File: src/rtl/slt_seq.sv
// Multi-cycle set-less-than unit: computes x - y as x + ~y + 1, DIGIT bits per
// clock (LSB chunk first), and reports set, signed overflow, zero and the difference.
module slt_seq #(
    parameter int WIDTH = 32,
    parameter int DIGIT = 4
) (
    input  logic             clk,
    input  logic             reset,
    input  logic             start,
    input  logic             mode,
    input  logic [WIDTH-1:0] x,
    input  logic [WIDTH-1:0] y,
    output logic             ready,
    output logic             done,
    output logic             set,
    output logic             overflow,
    output logic             zero,
    output logic [WIDTH-1:0] diff
);

    localparam int NCHUNK = (DIGIT >= 1) ? (WIDTH / DIGIT) : 1;
    localparam int CW     = (NCHUNK > 1) ? $clog2(NCHUNK) : 1;

    if (WIDTH < 2 || DIGIT < 1 || (WIDTH % DIGIT) != 0) begin : gBadParams
        $error("slt_seq: WIDTH must be >= 2 and a multiple of DIGIT >= 1");
    end

    typedef enum logic [1:0] {IDLE, RUN, DONE} state_t;

    state_t           state_q;
    logic [CW-1:0]    count_q;
    logic             carry_q;
    logic             mode_q;
    logic [WIDTH-1:0] xOp_q;
    logic [WIDTH-1:0] yOp_q;
    logic [WIDTH-1:0] work_q;
    logic [WIDTH-1:0] diff_q;
    logic             set_q;
    logic             overflow_q;
    logic             zero_q;
    logic             done_q;

    logic [DIGIT-1:0] xChunk;
    logic [DIGIT-1:0] yChunk;
    logic             ripple;
    logic             cMsb;
    logic             carry_d;
    logic [WIDTH-1:0] diff_d;
    logic             overflow_d;
    logic             set_d;
    logic             lastChunk;

    // One chunk of the subtraction; on the last chunk cMsb is the carry into bit WIDTH-1.
    always_comb begin
        xChunk = '0;
        yChunk = '0;
        diff_d = work_q;
        for (int k = 0; k < NCHUNK; k++) begin
            if (count_q == CW'(k)) begin
                xChunk = xOp_q[k*DIGIT +: DIGIT];
                yChunk = yOp_q[k*DIGIT +: DIGIT];
            end
        end
        ripple = carry_q;
        cMsb   = carry_q;
        for (int i = 0; i < DIGIT; i++) begin
            if (i == DIGIT - 1) begin
                cMsb = ripple;
            end
            for (int k = 0; k < NCHUNK; k++) begin
                if (count_q == CW'(k)) begin
                    diff_d[k*DIGIT + i] = xChunk[i] ^ ~yChunk[i] ^ ripple;
                end
            end
            ripple = (xChunk[i] & ~yChunk[i]) | (ripple & (xChunk[i] ^ ~yChunk[i]));
        end
        carry_d    = ripple;
        overflow_d = cMsb ^ carry_d;
        set_d      = mode_q ? ~carry_d : (diff_d[WIDTH-1] ^ overflow_d);
        lastChunk  = (count_q == CW'(NCHUNK - 1));
    end

    // Control FSM; result flags only change on the edge that enters DONE.
    always_ff @(posedge clk) begin
        if (reset) begin
            state_q    <= IDLE;
            count_q    <= '0;
            carry_q    <= 1'b0;
            mode_q     <= 1'b0;
            xOp_q      <= '0;
            yOp_q      <= '0;
            work_q     <= '0;
            diff_q     <= '0;
            set_q      <= 1'b0;
            overflow_q <= 1'b0;
            zero_q     <= 1'b0;
            done_q     <= 1'b0;
        end else begin
            done_q <= 1'b0;
            case (state_q)
                IDLE: begin
                    if (start) begin
                        xOp_q   <= x;
                        yOp_q   <= y;
                        mode_q  <= mode;
                        count_q <= '0;
                        carry_q <= 1'b1;
                        state_q <= RUN;
                    end
                end
                RUN: begin
                    work_q  <= diff_d;
                    carry_q <= carry_d;
                    count_q <= count_q + CW'(1);
                    if (lastChunk) begin
                        diff_q     <= diff_d;
                        set_q      <= set_d;
                        overflow_q <= overflow_d;
                        zero_q     <= (diff_d == '0);
                        done_q     <= 1'b1;
                        state_q    <= DONE;
                    end
                end
                DONE: begin
                    state_q <= IDLE;
                end
                default: begin
                    state_q <= IDLE;
                end
            endcase
        end
    end

    assign ready    = (state_q == IDLE);
    assign done     = done_q;
    assign set      = set_q;
    assign overflow = overflow_q;
    assign zero     = zero_q;
    assign diff     = diff_q;

endmodule

File: config.mk
export PLATFORM = ihp-sg13g2
export DESIGN_NAME = slt_seq
export DESIGN_NICKNAME = d
export VERILOG_FILES = /design/src/rtl/slt_seq.sv
export SDC_FILE = /design/constraint.sdc
export NUM_CORES = 1
export LEC_CHECK = 0
export BUFFER_PORTS_ARGS = -buffer_cell sg13g2_buf_2
export CAP_MARGIN = 20
export CORE_MARGIN = 17
export CORE_UTILIZATION = 45
export DETAILED_ROUTE_END_ITERATION = 10
export PLACE_DENSITY = 0.66
export SYNTH_ARGS = -nofsm -noshare
export SYNTH_HDL_FRONTEND = slang
export SYNTH_SLANG_ARGS = --single-unit
File: constraint.sdc
create_clock -name clk -period 2.3 [get_ports clk]
set_clock_uncertainty 0.15 [all_clocks]
set_input_delay 0.46 -clock clk [delete_from_list [all_inputs] [get_ports clk]]
set_output_delay 0.46 -clock clk [all_outputs]
set_load 0.02 [all_outputs]
Word-level counts from Yosys, hierarchy flattened
Index checks and enable logic that the tools add are counted.
- add/sub/neg operators: 1
- equal/unequal tests: 10
- mux-type cells: 57
- bitwise logic cells: 28
- reduce and logical (&&, ||, !) cells: 9
- operators by type and width (cell ; count):
    4-bit two-way mux ; 16
    1-bit two-way mux ; 35
    32-bit logical NOT ; 1
    3-bit equality test, second input constant ; 4
    1-bit bitwise XOR ; 10
    1-bit AND ; 8
    2-bit AND reduction ; 4
    3-bit by 2-bit equality test with 1-bit output, second input constant ; 2
    1-bit inverter ; 6
    3-bit one-hot mux with 2 select lines ; 1
    2-bit two-way mux ; 2
    2-bit != test, second input constant ; 2
    1-bit bitwise OR ; 4
    2-bit one-hot mux with 2 select lines ; 1
    3-bit by 1-bit adder with 3-bit output, second input constant ; 1
    3-bit by 1-bit equality test with 1-bit output, second input constant ; 1
    3-bit logical NOT ; 1
    3-bit two-way mux ; 1
    2-bit by 1-bit equality test with 1-bit output, second input constant ; 1
    2-bit logical NOT ; 1
    1-bit one-hot mux with 2 select lines ; 1
    2-bit nonzero test ; 1
    2-bit OR reduction ; 1
- register bits after elaboration: 139
- output and inout bits: 37
- logic and storage cells: 117

Logic depth before layout (Yosys ltp)
Gate-level depths: netlist (run 1).
- depth in word-level cells: 22
- depth in mapped cells: 14
- mapped depth without buffers: 10

Worst setup path after synthesis (run 1)
OpenSTA, ideal clock, no wires.
- path kind: reg2reg
- start point: register count_q[2]
- end point: register set_q (netlist: set)
- arrival time: 1628 ps
- path slack: 391 ps
- cell stages (with the launch flop): 14
- clock period less this slack: 1909 ps
- cells stage by stage: dfrbpq_1 -> buf_16 -> mux2_1 -> mux2_1 -> a221oi_1 -> o21ai_1 -> a21o_1 -> a22oi_1 -> buf_8 -> xnor2_1 -> buf_8 -> or3_1 -> nand4_1 -> nand4_1
- longest elaborated chain between the ends: 22
- ends and longest elaborated chain (what ; line ; RTL):
    start: declaration ; 31 ; logic [CW-1:0] count_q;
    start signal: assignment ; 114 ; count_q <= count_q + CW'(1);
    3-bit logical NOT ; 59 ; if (count_q == CW'(k)) begin
    4-bit two-way mux (8 in series) ; 59 ;
    1-bit inverter ; 75 ; ripple = (xChunk[i] & ~yChunk[i]) | (ripple & (xChunk[i] ^ ~yChunk[i]));
    1-bit bitwise XOR ; 75 ;
    1-bit AND ; 75 ;
    1-bit bitwise OR ; 75 ;
    1-bit AND ; 75 ;
    1-bit bitwise OR ; 75 ;
    1-bit AND ; 75 ;
    1-bit bitwise OR ; 75 ;
    1-bit AND ; 75 ;
    1-bit bitwise OR ; 75 ;
    1-bit bitwise XOR ; 78 ; overflow_d = cMsb ^ carry_d;
    1-bit bitwise XOR ; 79 ; set_d = mode_q ? ~carry_d : (diff_d[WIDTH-1] ^ overflow_d);
    1-bit two-way mux ; 79 ;
    end signal: assignment ; 117 ; set_q <= set_d;
    end: declaration ; 38 ; logic set_q;
Parallel ways exist; a longest one is shown, timed or not.
A chain may end at the register's enable or synchronous reset.

Final worst setup path (run 1)
- start point: register count_q[1]
- end point: register zero_q (netlist: zero)
- longest elaborated chain between the ends: 20
- ends and longest elaborated chain (what ; line ; RTL):
    3-bit logical NOT ; 59, 71 ;
    4-bit two-way mux (8 in series) ; 59 ;
    1-bit inverter ; 72, 75 ;
    1-bit bitwise XOR ; 72, 75 ;
    1-bit AND ; 75 ;
    1-bit bitwise OR ; 75 ;
    1-bit AND ; 75 ;
    1-bit bitwise OR ; 75 ;
    1-bit AND ; 75 ;
    1-bit bitwise OR ; 75 ;
    1-bit bitwise XOR ; 72 ; diff_d[k*DIGIT + i] = xChunk[i] ^ ~yChunk[i] ^ ripple;
    1-bit two-way mux ; 71 ; if (count_q == CW'(k)) begin
    32-bit logical NOT ; 119 ; zero_q <= (diff_d == '0);
    end signal: assignment ; 119 ;
    end: declaration ; 40 ; logic zero_q;
Parallel ways exist; a longest one is shown, timed or not.

==> results.txt, run 1 <==
----------------------------------------------------
[Pwr]
  Power density over the cells ... 412 nW/um2
  Static power due to leakage ... 796 nW
  VDD IR-drop max ... 7120 uV

[Clock tree]
  CTS H-Tree Depth ... 5
  Longest Clk Path Bufs ... 3
  Clock buffer count from CTS ... 49
  Clock-pin slew reported for the worst setup and hold paths after clock tree synthesis ... 0.03 ns
  Clock tree from TritonCTS ... built
  Insertion delay of the later-clocked pin in the worst-skew pair ... 0.37 ns
  CTS sink count ... 139
  Master cell of the clock root buffer ... buf_8
  Hold Buf Count CTS ... 0

[Routing]
  DRC violations left ... 0
  Number of nets with antenna violations after routing ... 0
  Vias per cell ... 5.34
  Routed wire length per instance ... 23.2 um
  Total Wirelength ... 26500 um
  Number of optimization iterations in the first detailed-route pass ... 4
  DRC marker count from the first detailed-route iteration ... 270
  Vias post-DR ... 6098

[STA]
  Fmax ... 468 MHz
  Setup Viol. Count Final ... 0
  Total count of hold-check failures in the final report ... 0
  Headroom to the max-slew limit ... 0.751
  Max-slew violations ... 0
  Slew of the pin with the lowest slew margin ... 0.624 ns
  Final period util ... 0.930
  Tmin final ... 2.14 ns
  Max-fanout violation count ... 1

[Status]
  Violated checks ... max-fanout violations
  Result of the run ... finished with violations

[Global route]
  Overflow left after global routing ... 0
  Pin count of the biggest net entering global routing ... 17
  Aggregate global-route resource usage ... 0.0877
  Vias in the first global route ... 6476
  Antenna violations before repair ... 0
  Global-route wire length before repair ... 41800 um

[Job]
  Max-cap check violation count ... 0

[Critical path]
  Worst setup SP type ... register
  Worst-path fanout max ... 7
  Cell chain of the critical path ... buf_2 -> buf_4 -> mux4_1 -> nor2_1 -> a21oi_2 -> o21ai_1 -> a21o_1 -> nand2_1 -> xnor2_1 -> buf_1 -> nor4_2 -> and3_1 -> a21o_1
  Endpoint class of the critical path ... register
  Arrival time of data at the critical path endpoint ... 2.24 ns
  Family with the most delay on the worst path ... simple AND/OR/NAND/NOR gates
  Largest stage delay on the critical path ... 0.23 ns
  Cell with the largest stage delay on the worst path ... dfrbpq_1
  Most frequent cell on the critical path ... a21o_1
  Worst Path Class, Setup ... reg2reg
  Crit path buffers/inverters ... 3
  Critical path data required time ... 2.41 ns

[Cells and area]
  Commonest cells after routing, fill and taps aside ... 197 x nand2_1, 139 x tiehi, 138 x dfrbpq_1
  Filler Cells Inserted ... 1582
  Commonest non-fill, non-tap cell in the layout ... nand2_1
  Synthesis-to-finish area growth ... 28.8%
  Proportion of layout cells with a drive suffix above 1 ... 0.154
  Number of non-filler instances in the completed layout ... 1143
  Inserted Diodes ... 0
  Utilization of the core after routing ... 0.589
  Net total in the final layout ... 1202

[Floorplan]
  Horizontal die dimension ... 203 um
  Initial Utilization ... 0.458
  Tap Count ... 0
  I/O pin count ... 105
  Total die area ... 41100 um2
  Die span in y ... 203 um
  Floorplan core area ... 28000 um2
  Core Rows ... 44

[Worst hold path]
  Hold crit path type ... in2reg

[Logic synthesis]
  Synthesized instance count ... 803
  Mean Syn Cell Area ... 16.0 um2
  Distinct cell type count after synthesis ... 36
  Number of storage elements in the synthesis netlist ... 139
  Part of the Yosys area used for sequential elements ... 0.531
  Yosys synthesis warning count ... 1
  Post-synth design cell area ... 12800 um2

[Place]
  GP Congestion ... 0.518
  Placed wire-length estimate ... 20800 um
  Cell count after placement ... 1078
  Port Buffer Count ... 104

----------------------------------------------------
[synthesized netlist by cell type]
library cell | number | share of area
a21o_1 | 5 | 0.0049
a21oi_1 | 135 | 0.095
a21oi_2 | 1 | 0.0011
a221oi_1 | 4 | 0.0045
a22oi_1 | 14 | 0.012
and2_1 | 10 | 0.0071
and3_1 | 1 | 0.00099
buf_1 | 42 | 0.024
buf_16 | 1 | 0.0035
buf_2 | 1 | 0.00071
buf_4 | 8 | 0.0091
buf_8 | 5 | 0.0092
dfrbpq_1 | 139 | 0.53
inv_1 | 11 | 0.0047
inv_2 | 1 | 0.00057
inv_4 | 1 | 0.00085
mux2_1 | 16 | 0.023
mux4_1 | 5 | 0.015
nand2_1 | 197 | 0.11
nand2_2 | 2 | 0.0017
nand2b_1 | 11 | 0.0078
nand3_1 | 4 | 0.0028
nand3b_1 | 5 | 0.0049
nand4_1 | 4 | 0.0034
nor2_1 | 74 | 0.042
nor2_2 | 1 | 0.00085
nor2b_1 | 35 | 0.025
nor2b_2 | 1 | 0.00099
nor3_1 | 24 | 0.017
nor4_1 | 6 | 0.0051
o21ai_1 | 24 | 0.017
or2_1 | 5 | 0.0035
or3_1 | 3 | 0.0030
tiehi | 1 | 0.00057
xnor2_1 | 5 | 0.0057
xor2_1 | 1 | 0.0011
[through the flow]
stage               hold slack (ns)  total power, W  setup TNS, ns  area (um2)  setup WS (ns)
floorplan                     0.125         0.00370              0       13800          0.391
global placement              0.131         0.00384              0       14900          0.149
detailed placement            0.132         0.00384              0       14900          0.134
CTS                          0.0851         0.00681              0       16400          0.119
global route                 0.0790         0.00700        -0.0156       16500        -0.0156
finish                        0.108         0.00680              0       16500          0.161
[final timing paths]
path / start / endpoint / slack [ns] / cells after the start
setup / recovery: count_q[1] / zero / 0.16 / 13
hold / removal: y[14] / yOp_q[14] / 0.11 / 3
hold reg to reg: diff[28] / diff[28] / 0.14 / 2
setup reg to reg: count_q[1] / zero / 0.16 / 13
[kinds of logic (layout without fill, tap and decap cells)]
logic type / after synthesis / in the layout / synth area share
XOR/XNOR: 6 / 6 / 0.00679
flip-flops: 139 / 139 / 0.531
multiplexers: 21 / 21 / 0.0375
AO/OA/AOI/OAI: 183 / 183 / 0.135
buffers and inverters: 70 / 272 / 0.0523
other: 1 / 139 / 0.000566
AND/OR/NAND/NOR: 383 / 383 / 0.237
[layer usage]
layer | share of wire | GRT usage | wire [um] | up-vias
Metal5 | 0 | 0 | 0 | -
Metal3 | 0.45 | 0.141 | 11900 | 66
Metal4 | 0.014 | 0.000540 | 378 | 0
Metal1 | - | - | - | 3333
Metal2 | 0.54 | 0.219 | 14300 | 2699
[registers in the layout (all words and copies together), names as in the netlist]
signal / count
overflow: 1
diff: 32
yOp_q: 32
mode_q: 1
xOp_q: 32
count_q: 3
work_q: 32
state_q: 2
zero: 1
set: 1
carry_q: 1
done: 1
[repair_timing]
item | CTS | global route
resized for setup | 0 | 7
hold endpoints to repair | 0 | 0
endpoints found under the setup margin | 0 | 17
setup buffers | 0 | 5
[report_power, final]
part           switching, W  internal, W
Clock              0.000888      0.00207
Sequential        0.0000344      0.00337
Combinational      0.000260     0.000171
Total               0.00118      0.00562
[tightest hold or removal path, cell delays in order]
cell,delay [ns]
buf_2,0.06
nand2_1,0.03
a21oi_1,0.05
[final cells by class]
cell class,count,area (um2),share of cell area
clock buffer,49,1500,0.0911
clock inverter,11,59.9,0.00362
inverter,13,78.0,0.00472
sequential,139,6810,0.412
timing repair buffer,199,1690,0.102
tie,139,1010,0.0611
multi-input combinational,593,5370,0.325
Note: power is estimated with default switching activity, not from simulation.
==> inputs of run 2 (changes only) <==
--- a/config.mk
+++ b/config.mk
@@ -6,7 +6,7 @@
 export NUM_CORES = 1
 export LEC_CHECK = 0
 export BUFFER_PORTS_ARGS = -buffer_cell sg13g2_buf_2
-export CAP_MARGIN = 20
+export CAP_MARGIN = 5
 export CORE_MARGIN = 17
 export CORE_UTILIZATION = 45
 export DETAILED_ROUTE_END_ITERATION = 10
==> constraint.sdc (replaced) <==
create_clock -name clk -period 2.2 [get_ports clk]
set_clock_uncertainty 0.15 [all_clocks]
set_input_delay 0.44 -clock clk [delete_from_list [all_inputs] [get_ports clk]]
set_output_delay 0.44 -clock clk [all_outputs]
set_load 0.02 [all_outputs]
==> run 2 against run 1 <==
Effect of this change:
- the flow still finishes with violations (max-fanout violations)
- non-clock buffer count decreased by 2
- maximum frequency increased by 2.6%
- utilization decreased by 0.065 points
- clock-buffer cell count unchanged
- final cell count decreased by 0.17%
- design area decreased by 0.11%
- total power increased by 4.6%
- combinational power increased by 2%
- register-to-register slack got worse by 0.05 ns
- hold slack got worse by 0.020 ns
- routed wire length decreased by 0.67%
- worst setup slack got worse by 0.046 ns
- critical path type unchanged
==> results.txt, run 2 (synthesis gave the netlist of run 1 again) <==
----------------------------------------------------
[Global route]
  Vias in the first global route ... 6454
  Overflow left after global routing ... 0
  Global-route wire length before repair ... 41100 um
  Antenna violations before repair ... 0
  Pin count of the biggest net entering global routing ... 17
  Aggregate global-route resource usage ... 0.0866

[Clock tree]
  Insertion delay of the later-clocked pin in the worst-skew pair ... 0.37 ns
  CTS H-Tree Depth ... 5
  Clock-pin slew reported for the worst setup and hold paths after clock tree synthesis ... 0.03 ns
  Hold Buf Count CTS ... 0
  CTS sink count ... 139
  Longest Clk Path Bufs ... 3
  Clock buffer count from CTS ... 49
  Clock tree from TritonCTS ... built
  Master cell of the clock root buffer ... buf_8

[Critical path]
  Worst-path fanout max ... 7
  Arrival time of data at the critical path endpoint ... 2.19 ns
  Worst setup SP type ... register
  Endpoint class of the critical path ... register
  Destination of the worst register-to-register timing path ... zero
  Worst Path Class, Setup ... reg2reg
  Flop2flop setup slack ... 0.12 ns
  RR Startpoint ... count_q[1]
  Depth of the worst register-to-register path ... 12
  Critical path data required time ... 2.31 ns

[Floorplan]
  Total die area ... 41100 um2
  I/O pin count ... 105
  Die span in y ... 203 um
  Core Rows ... 44
  Initial Utilization ... 0.458
  Floorplan core area ... 28000 um2
  Horizontal die dimension ... 203 um
  Tap Count ... 0

[Routing]
  Number of nets with antenna violations after routing ... 0
  DRC violations left ... 0
  Vias per cell ... 5.38
  DRC marker count from the first detailed-route iteration ... 243
  Number of optimization iterations in the first detailed-route pass ... 4
  Routed wire length per instance ... 23.1 um
  Total Wirelength ... 26400 um
  Vias post-DR ... 6144

[Status]
  Result of the run ... finished with violations
  Violated checks ... max-fanout violations

[Cells and area]
  Summed area of non-filler cells in the final layout ... 16500 um2
  Utilization of the core after routing ... 0.589
  Commonest cells after routing, fill and taps aside ... 197 x nand2_1, 139 x dfrbpq_1, 139 x tiehi
  Inserted Diodes ... 0
  Commonest non-fill, non-tap cell in the layout ... nand2_1
  Synthesis-to-finish area growth ... 28.6%
  Filler Cells Inserted ... 1558
  Net total in the final layout ... 1200
  Proportion of layout cells with a drive suffix above 1 ... 0.157

[Worst hold path]
  Endpoint with the worst hold slack ... yOp_q[10]
  Hold crit path type ... in2reg
  Hold Crit Depth ... 3
  HP Start ... y[10]

[Pwr]
  Switching portion of total power ... 0.175
  Power density over the cells ... 431 nW/um2
  Clk network pwr share ... 0.437
  Static power due to leakage ... 805 nW
  Proportion of power drawn by flip-flops and latches ... 0.500
  VDD IR-drop max ... 6730 uV
  Proportion of power drawn by combinational gates ... 0.062
  Internal power of the cells ... 0.00586 W
  Net switching power of the design ... 0.00125 W

[Place]
  Placed wire-length estimate ... 20300 um
  Port Buffer Count ... 104
  GP Congestion ... 0.517
  Total cell area at the placement stage ... 14900 um2

[STA]
  Headroom to the max-slew limit ... 0.793
  Final period util ... 0.947
  Setup Viol. Count Final ... 0
  Max-slew violations ... 0
  Tmin final ... 2.08 ns
  Total count of hold-check failures in the final report ... 0
  Fmax ... 480 MHz
  Max-fanout violation count ... 1
  Slew of the pin with the lowest slew margin ... 0.519 ns

[Job]
  Max-cap check violation count ... 0

----------------------------------------------------
[run 2: cell types whose count changed in the layout (fill, tap and decap cells not counted), sizes merged]
| cell | previous run | this run |
|---|---|---|
| buf | 248 | 246 |
[run 2: through the flow]
stage / total power (W) / hold WS (ns) / cells / TNS [ns] / worst slack, ns
after floorplan: 0.00387 / 0.125 / 941 / 0 / 0.291
after global placement: 0.00401 / 0.130 / 1080 / 0 / 0.154
after detailed placement: 0.00401 / 0.136 / 1080 / 0 / 0.109
after CTS: 0.00713 / 0.0628 / 1140 / 0 / 0.0954
after global routing: 0.00733 / 0.0527 / 1141 / -0.0270 / -0.0240
final: 0.00711 / 0.0874 / 1141 / 0 / 0.116
[run 2: power by group through the flow]
stage                     Clock, W  Sequential, W  Combinational (W)
after CTS                  0.00314        0.00356           0.000429
after global placement           0        0.00359           0.000423
after detailed placement         0        0.00359           0.000428
after global routing       0.00327        0.00356           0.000495
after floorplan                  0        0.00357           0.000301
final                      0.00311        0.00356           0.000441
[run 2: worst max path at each step]
stage	to	from	cells past startpoint
floorplan	set	count_q[2]	13
global placement	set	count_q[0]	12
detailed placement	zero	count_q[1]	12
CTS	zero	count_q[1]	12
global route	diff[31]	count_q[1]	12
finish	zero	count_q[1]	12
[run 2: metal layers]
layer	GRT usage	wire [um]	vias to the layer above
Metal4	0	359	2
Metal3	0.138	11700	81
Metal1	-	-	3338
Metal5	0	24	-
Metal2	0.217	14200	2723
[run 2: cell type report]
type / count / area, um2 / share of cell area
clock inverter: 11 / 59.9 / 0.00363
tie: 139 / 1010 / 0.0611
sequential: 139 / 6810 / 0.413
timing repair buffer: 197 / 1690 / 0.102
clock buffer: 49 / 1500 / 0.0912
multi-input combinational: 593 / 5350 / 0.324
inverter: 13 / 78.0 / 0.00473
[run 2: worst max-delay path, cell delays in order (launching register included)]
cell	delay (ns)
dfrbpq_1	0.21
buf_8	0.10
buf_1	0.15
nand2_2	0.14
nor2_2	0.08
nand2_1	0.09
nor3_2	0.13
nand4_1	0.17
nor4_1	0.18
nand4_1	0.20
nor4_1	0.17
and3_1	0.15
a21o_1	0.06
[run 2: what timing repair did]
item                                    in CTS  in global routing
setup buffers                                0                  1
endpoints found under the setup margin       0                 15
resized for setup                            0                  8
==> inputs of run 3 (changes only) <==
--- a/config.mk
+++ b/config.mk
@@ -7,10 +7,12 @@
 export LEC_CHECK = 0
 export BUFFER_PORTS_ARGS = -buffer_cell sg13g2_buf_2
 export CAP_MARGIN = 5
+export CORE_ASPECT_RATIO = 0.7
 export CORE_MARGIN = 17
 export CORE_UTILIZATION = 45
 export DETAILED_ROUTE_END_ITERATION = 10
-export PLACE_DENSITY = 0.66
+export GPL_TIMING_DRIVEN = 0
+export PLACE_DENSITY = 0.69
 export SYNTH_ARGS = -nofsm -noshare
 export SYNTH_HDL_FRONTEND = slang
 export SYNTH_SLANG_ARGS = --single-unit
==> constraint.sdc (replaced) <==
create_clock -name clk -period 1.8 [get_ports clk]
set_clock_uncertainty 0.15 [all_clocks]
set_input_delay 0.36 -clock clk [delete_from_list [all_inputs] [get_ports clk]]
set_output_delay 0.36 -clock clk [all_outputs]
set_load 0.02 [all_outputs]
==> run 3 against run 2 <==
Effect of this change:
- flip-flop and latch count unchanged
- highest routed layer is now Metal4
- sequential power is 22% higher
- maximum frequency decreased by 7.6%
- non-clock buffer count is 89 higher
- largest cell class unchanged
- the flow finishes with violations (max-fanout violations, negative setup slack)
- die area is 0.45% higher
==> results.txt, run 3 (synthesis gave the netlist of run 1 again) <==
----------------------------------------------------
[Pwr]
  Clk network pwr share ... 0.417
  Switching portion of total power ... 0.184
  Static power due to leakage ... 695 nW
  Net switching power of the design ... 0.00168 W
  Proportion of power drawn by combinational gates ... 0.108
  Power density over the cells ... 497 nW/um2
  VDD IR-drop max ... 10300 uV
  Proportion of power drawn by flip-flops and latches ... 0.475
  Internal power of the cells ... 0.00747 W

[Global route]
  Pin count of the biggest net entering global routing ... 17
  Aggregate global-route resource usage ... 0.101
  Antenna violations before repair ... 0
  Global-route wire length before repair ... 48300 um
  Overflow left after global routing ... 0
  Vias in the first global route ... 7084

[Routing]
  Number of nets with antenna violations after routing ... 0
  Total Wirelength ... 32600 um
  Metal3 WL post-DR ... 15400 um
  Metal4 wire length ... 1060 um
  Number of optimization iterations in the first detailed-route pass ... 4
  Routed wire length per instance ... 26.5 um
  DRC marker count from the first detailed-route iteration ... 372
  Vias post-DR ... 6793
  Vias per cell ... 5.52
  Metal2 wire length ... 16100 um
  DRC violations left ... 0

[Worst hold path]
  Endpoint with the worst hold slack ... yOp_q[22]
  Hold Crit Depth ... 3
  HP Start ... y[22]
  Hold crit path type ... in2reg

[Critical path]
  Destination of the worst register-to-register timing path ... zero
  Cell with the largest stage delay on the worst path ... nand4_1
  Cell chain of the critical path ... buf_8 -> buf_16 -> buf_16 -> buf_16 -> buf_16 -> buf_1 -> buf_1 -> buf_1 -> buf_1 -> nand2b_1 -> o21ai_1 -> a21oi_1 -> o21ai_1 -> nand4_1 -> nor4_2 -> and3_1 -> a21o_1
  Worst Path Class, Setup ... reg2reg
  RR Startpoint ... count_q[1]
  Flop2flop setup slack ... -0.46 ns
  Worst setup SP type ... register
  Crit path buffers/inverters ... 9
  Family with the most delay on the worst path ... buffers and inverters
  Depth of the worst register-to-register path ... 17
  Worst-path fanout max ... 8
  Critical path data required time ... 1.90 ns
  Arrival time of data at the critical path endpoint ... 2.35 ns
  Endpoint class of the critical path ... register
  Crit path from ... count_q[1]
  Largest stage delay on the critical path ... 0.22 ns

[Place]
  GP Congestion ... 0.491
  Placed wire-length estimate ... 23600 um
  Worst setup slack after placement ... -1.41 ns
  Port Buffer Count ... 104

[Clock tree]
  Clock-pin slew reported for the worst setup and hold paths after clock tree synthesis ... 0.03 ns
  Clock buffer count from CTS ... 49
  CTS H-Tree Depth ... 5
  Longest Clk Path Bufs ... 3
  Insertion delay of the later-clocked pin in the worst-skew pair ... 0.37 ns
  Clock tree from TritonCTS ... built
  Master cell of the clock root buffer ... buf_8
  CTS sink count ... 139

[Status]
  Violated checks ... max-fanout violations, negative setup slack
  Result of the run ... finished with violations

[Cells and area]
  Commonest cells after routing, fill and taps aside ... 190 x nand2_1, 139 x tiehi, 137 x dfrbpq_1
  Inserted Diodes ... 0
  FF/Latch Area ... 6810 um2
  Synthesis-to-finish area growth ... 43.5%
  Filler Cells Inserted ... 1338
  Multi-input gate area in the final layout ... 5650 um2
  Net total in the final layout ... 1289
  Proportion of layout cells with a drive suffix above 1 ... 0.231
  Commonest non-fill, non-tap cell in the layout ... nand2_1

[Floorplan]
  Floorplan core area ... 27400 um2
  Tap Count ... 0
  Total die area ... 41300 um2
  Core Rows ... 36
  Die span in y ... 175 um
  Horizontal die dimension ... 236 um
  Initial Utilization ... 0.469
  I/O pin count ... 105

[STA]
  Worst-case setup margin in the final layout ... -0.455 ns
  Setup repair after global routing missed its margin ... yes
  Worst slack on hold paths ... 0.0136 ns
  Fmax ... 443 MHz
  Total count of hold-check failures in the final report ... 0
  Tmin final ... 2.26 ns
  Final period util ... 1.25
  Setup Viol. Count Final ... 47
  Max-slew violations ... 0
  Max-fanout violation count ... 1
  Headroom to the max-slew limit ... 0.810
  Slew of the pin with the lowest slew margin ... 0.477 ns

[Job]
  Max-cap check violation count ... 0

----------------------------------------------------
## run 3: area by class of cell
type	instances	area share
Inverter	13	0.00473
Clock buffer	49	0.0817
Tie cell	139	0.0548
Timing Repair Buffer	232	0.142
Multi-Input combinational cell	593	0.307
Sequential cell	139	0.370
Clock inverter	11	0.00325
Buffer	54	0.0370
## run 3: timing repair
item | 4_1_cts | 5_1_grt
pin swaps | 35 | 26
endpoints found under the setup margin | 80 | 88
endpoints found under the hold margin | 11 | 2
gates resized for setup | 120 | 40
setup buffers | 35 | 28
hold buffers | 11 | 2
## run 3: power by group through the flow
stage	Sequential, W	Combinational [W]	Clock [W]
floorplan	0.00436	0.000368	0
global placement	0.00438	0.000536	0
detailed placement	0.00438	0.000590	0
CTS	0.00435	0.000845	0.00382
global route	0.00435	0.00106	0.00400
finish	0.00435	0.000990	0.00381
## run 3: metrics by stage
stage / total power, W / instances / utilization / TNS [ns] / cell area (um2)
global route: 0.00941 / 1230 / 0.673 / -15.79 / 18400
CTS: 0.00901 / 1202 / 0.652 / -5.64 / 17900
global placement: 0.00491 / 1045 / 0.540 / -9.80 / 14800
floorplan: 0.00473 / 941 / - / -0.141 / 13800
finish: 0.00915 / 1230 / 0.673 / -12.11 / 18400
detailed placement: 0.00497 / 1099 / 0.554 / -54.91 / 15200
## run 3: worst register-to-register path, delay by kind of cell (launching register included)
| family | cells | stage delay (ns) |
|---|---|---|
| AOI/OAI and AO/OA | 4 | 0.33 |
| buffers and inverters | 9 | 0.80 |
| and+or+nand+nor | 4 | 0.69 |
| DFF | 1 | 0.19 |
## run 3: how the worst max path moves through the flow
stage,slack (ns),cells past startpoint,endpoint
detailed placement,-1.41,19,zero
finish,-0.46,17,zero
global route,-0.56,16,zero
global placement,-0.56,12,zero
floorplan,-0.07,13,zero
CTS,-0.30,16,zero
## run 3: per-layer routing
layer | global-route usage | vias to the layer above | share of wire
Metal4 | 0.00167 | 0 | 0.033
Metal2 | 0.223 | 3111 | 0.49
Metal5 | 0 | - | 0
Metal1 | - | 3519 | -
Metal3 | 0.181 | 163 | 0.47
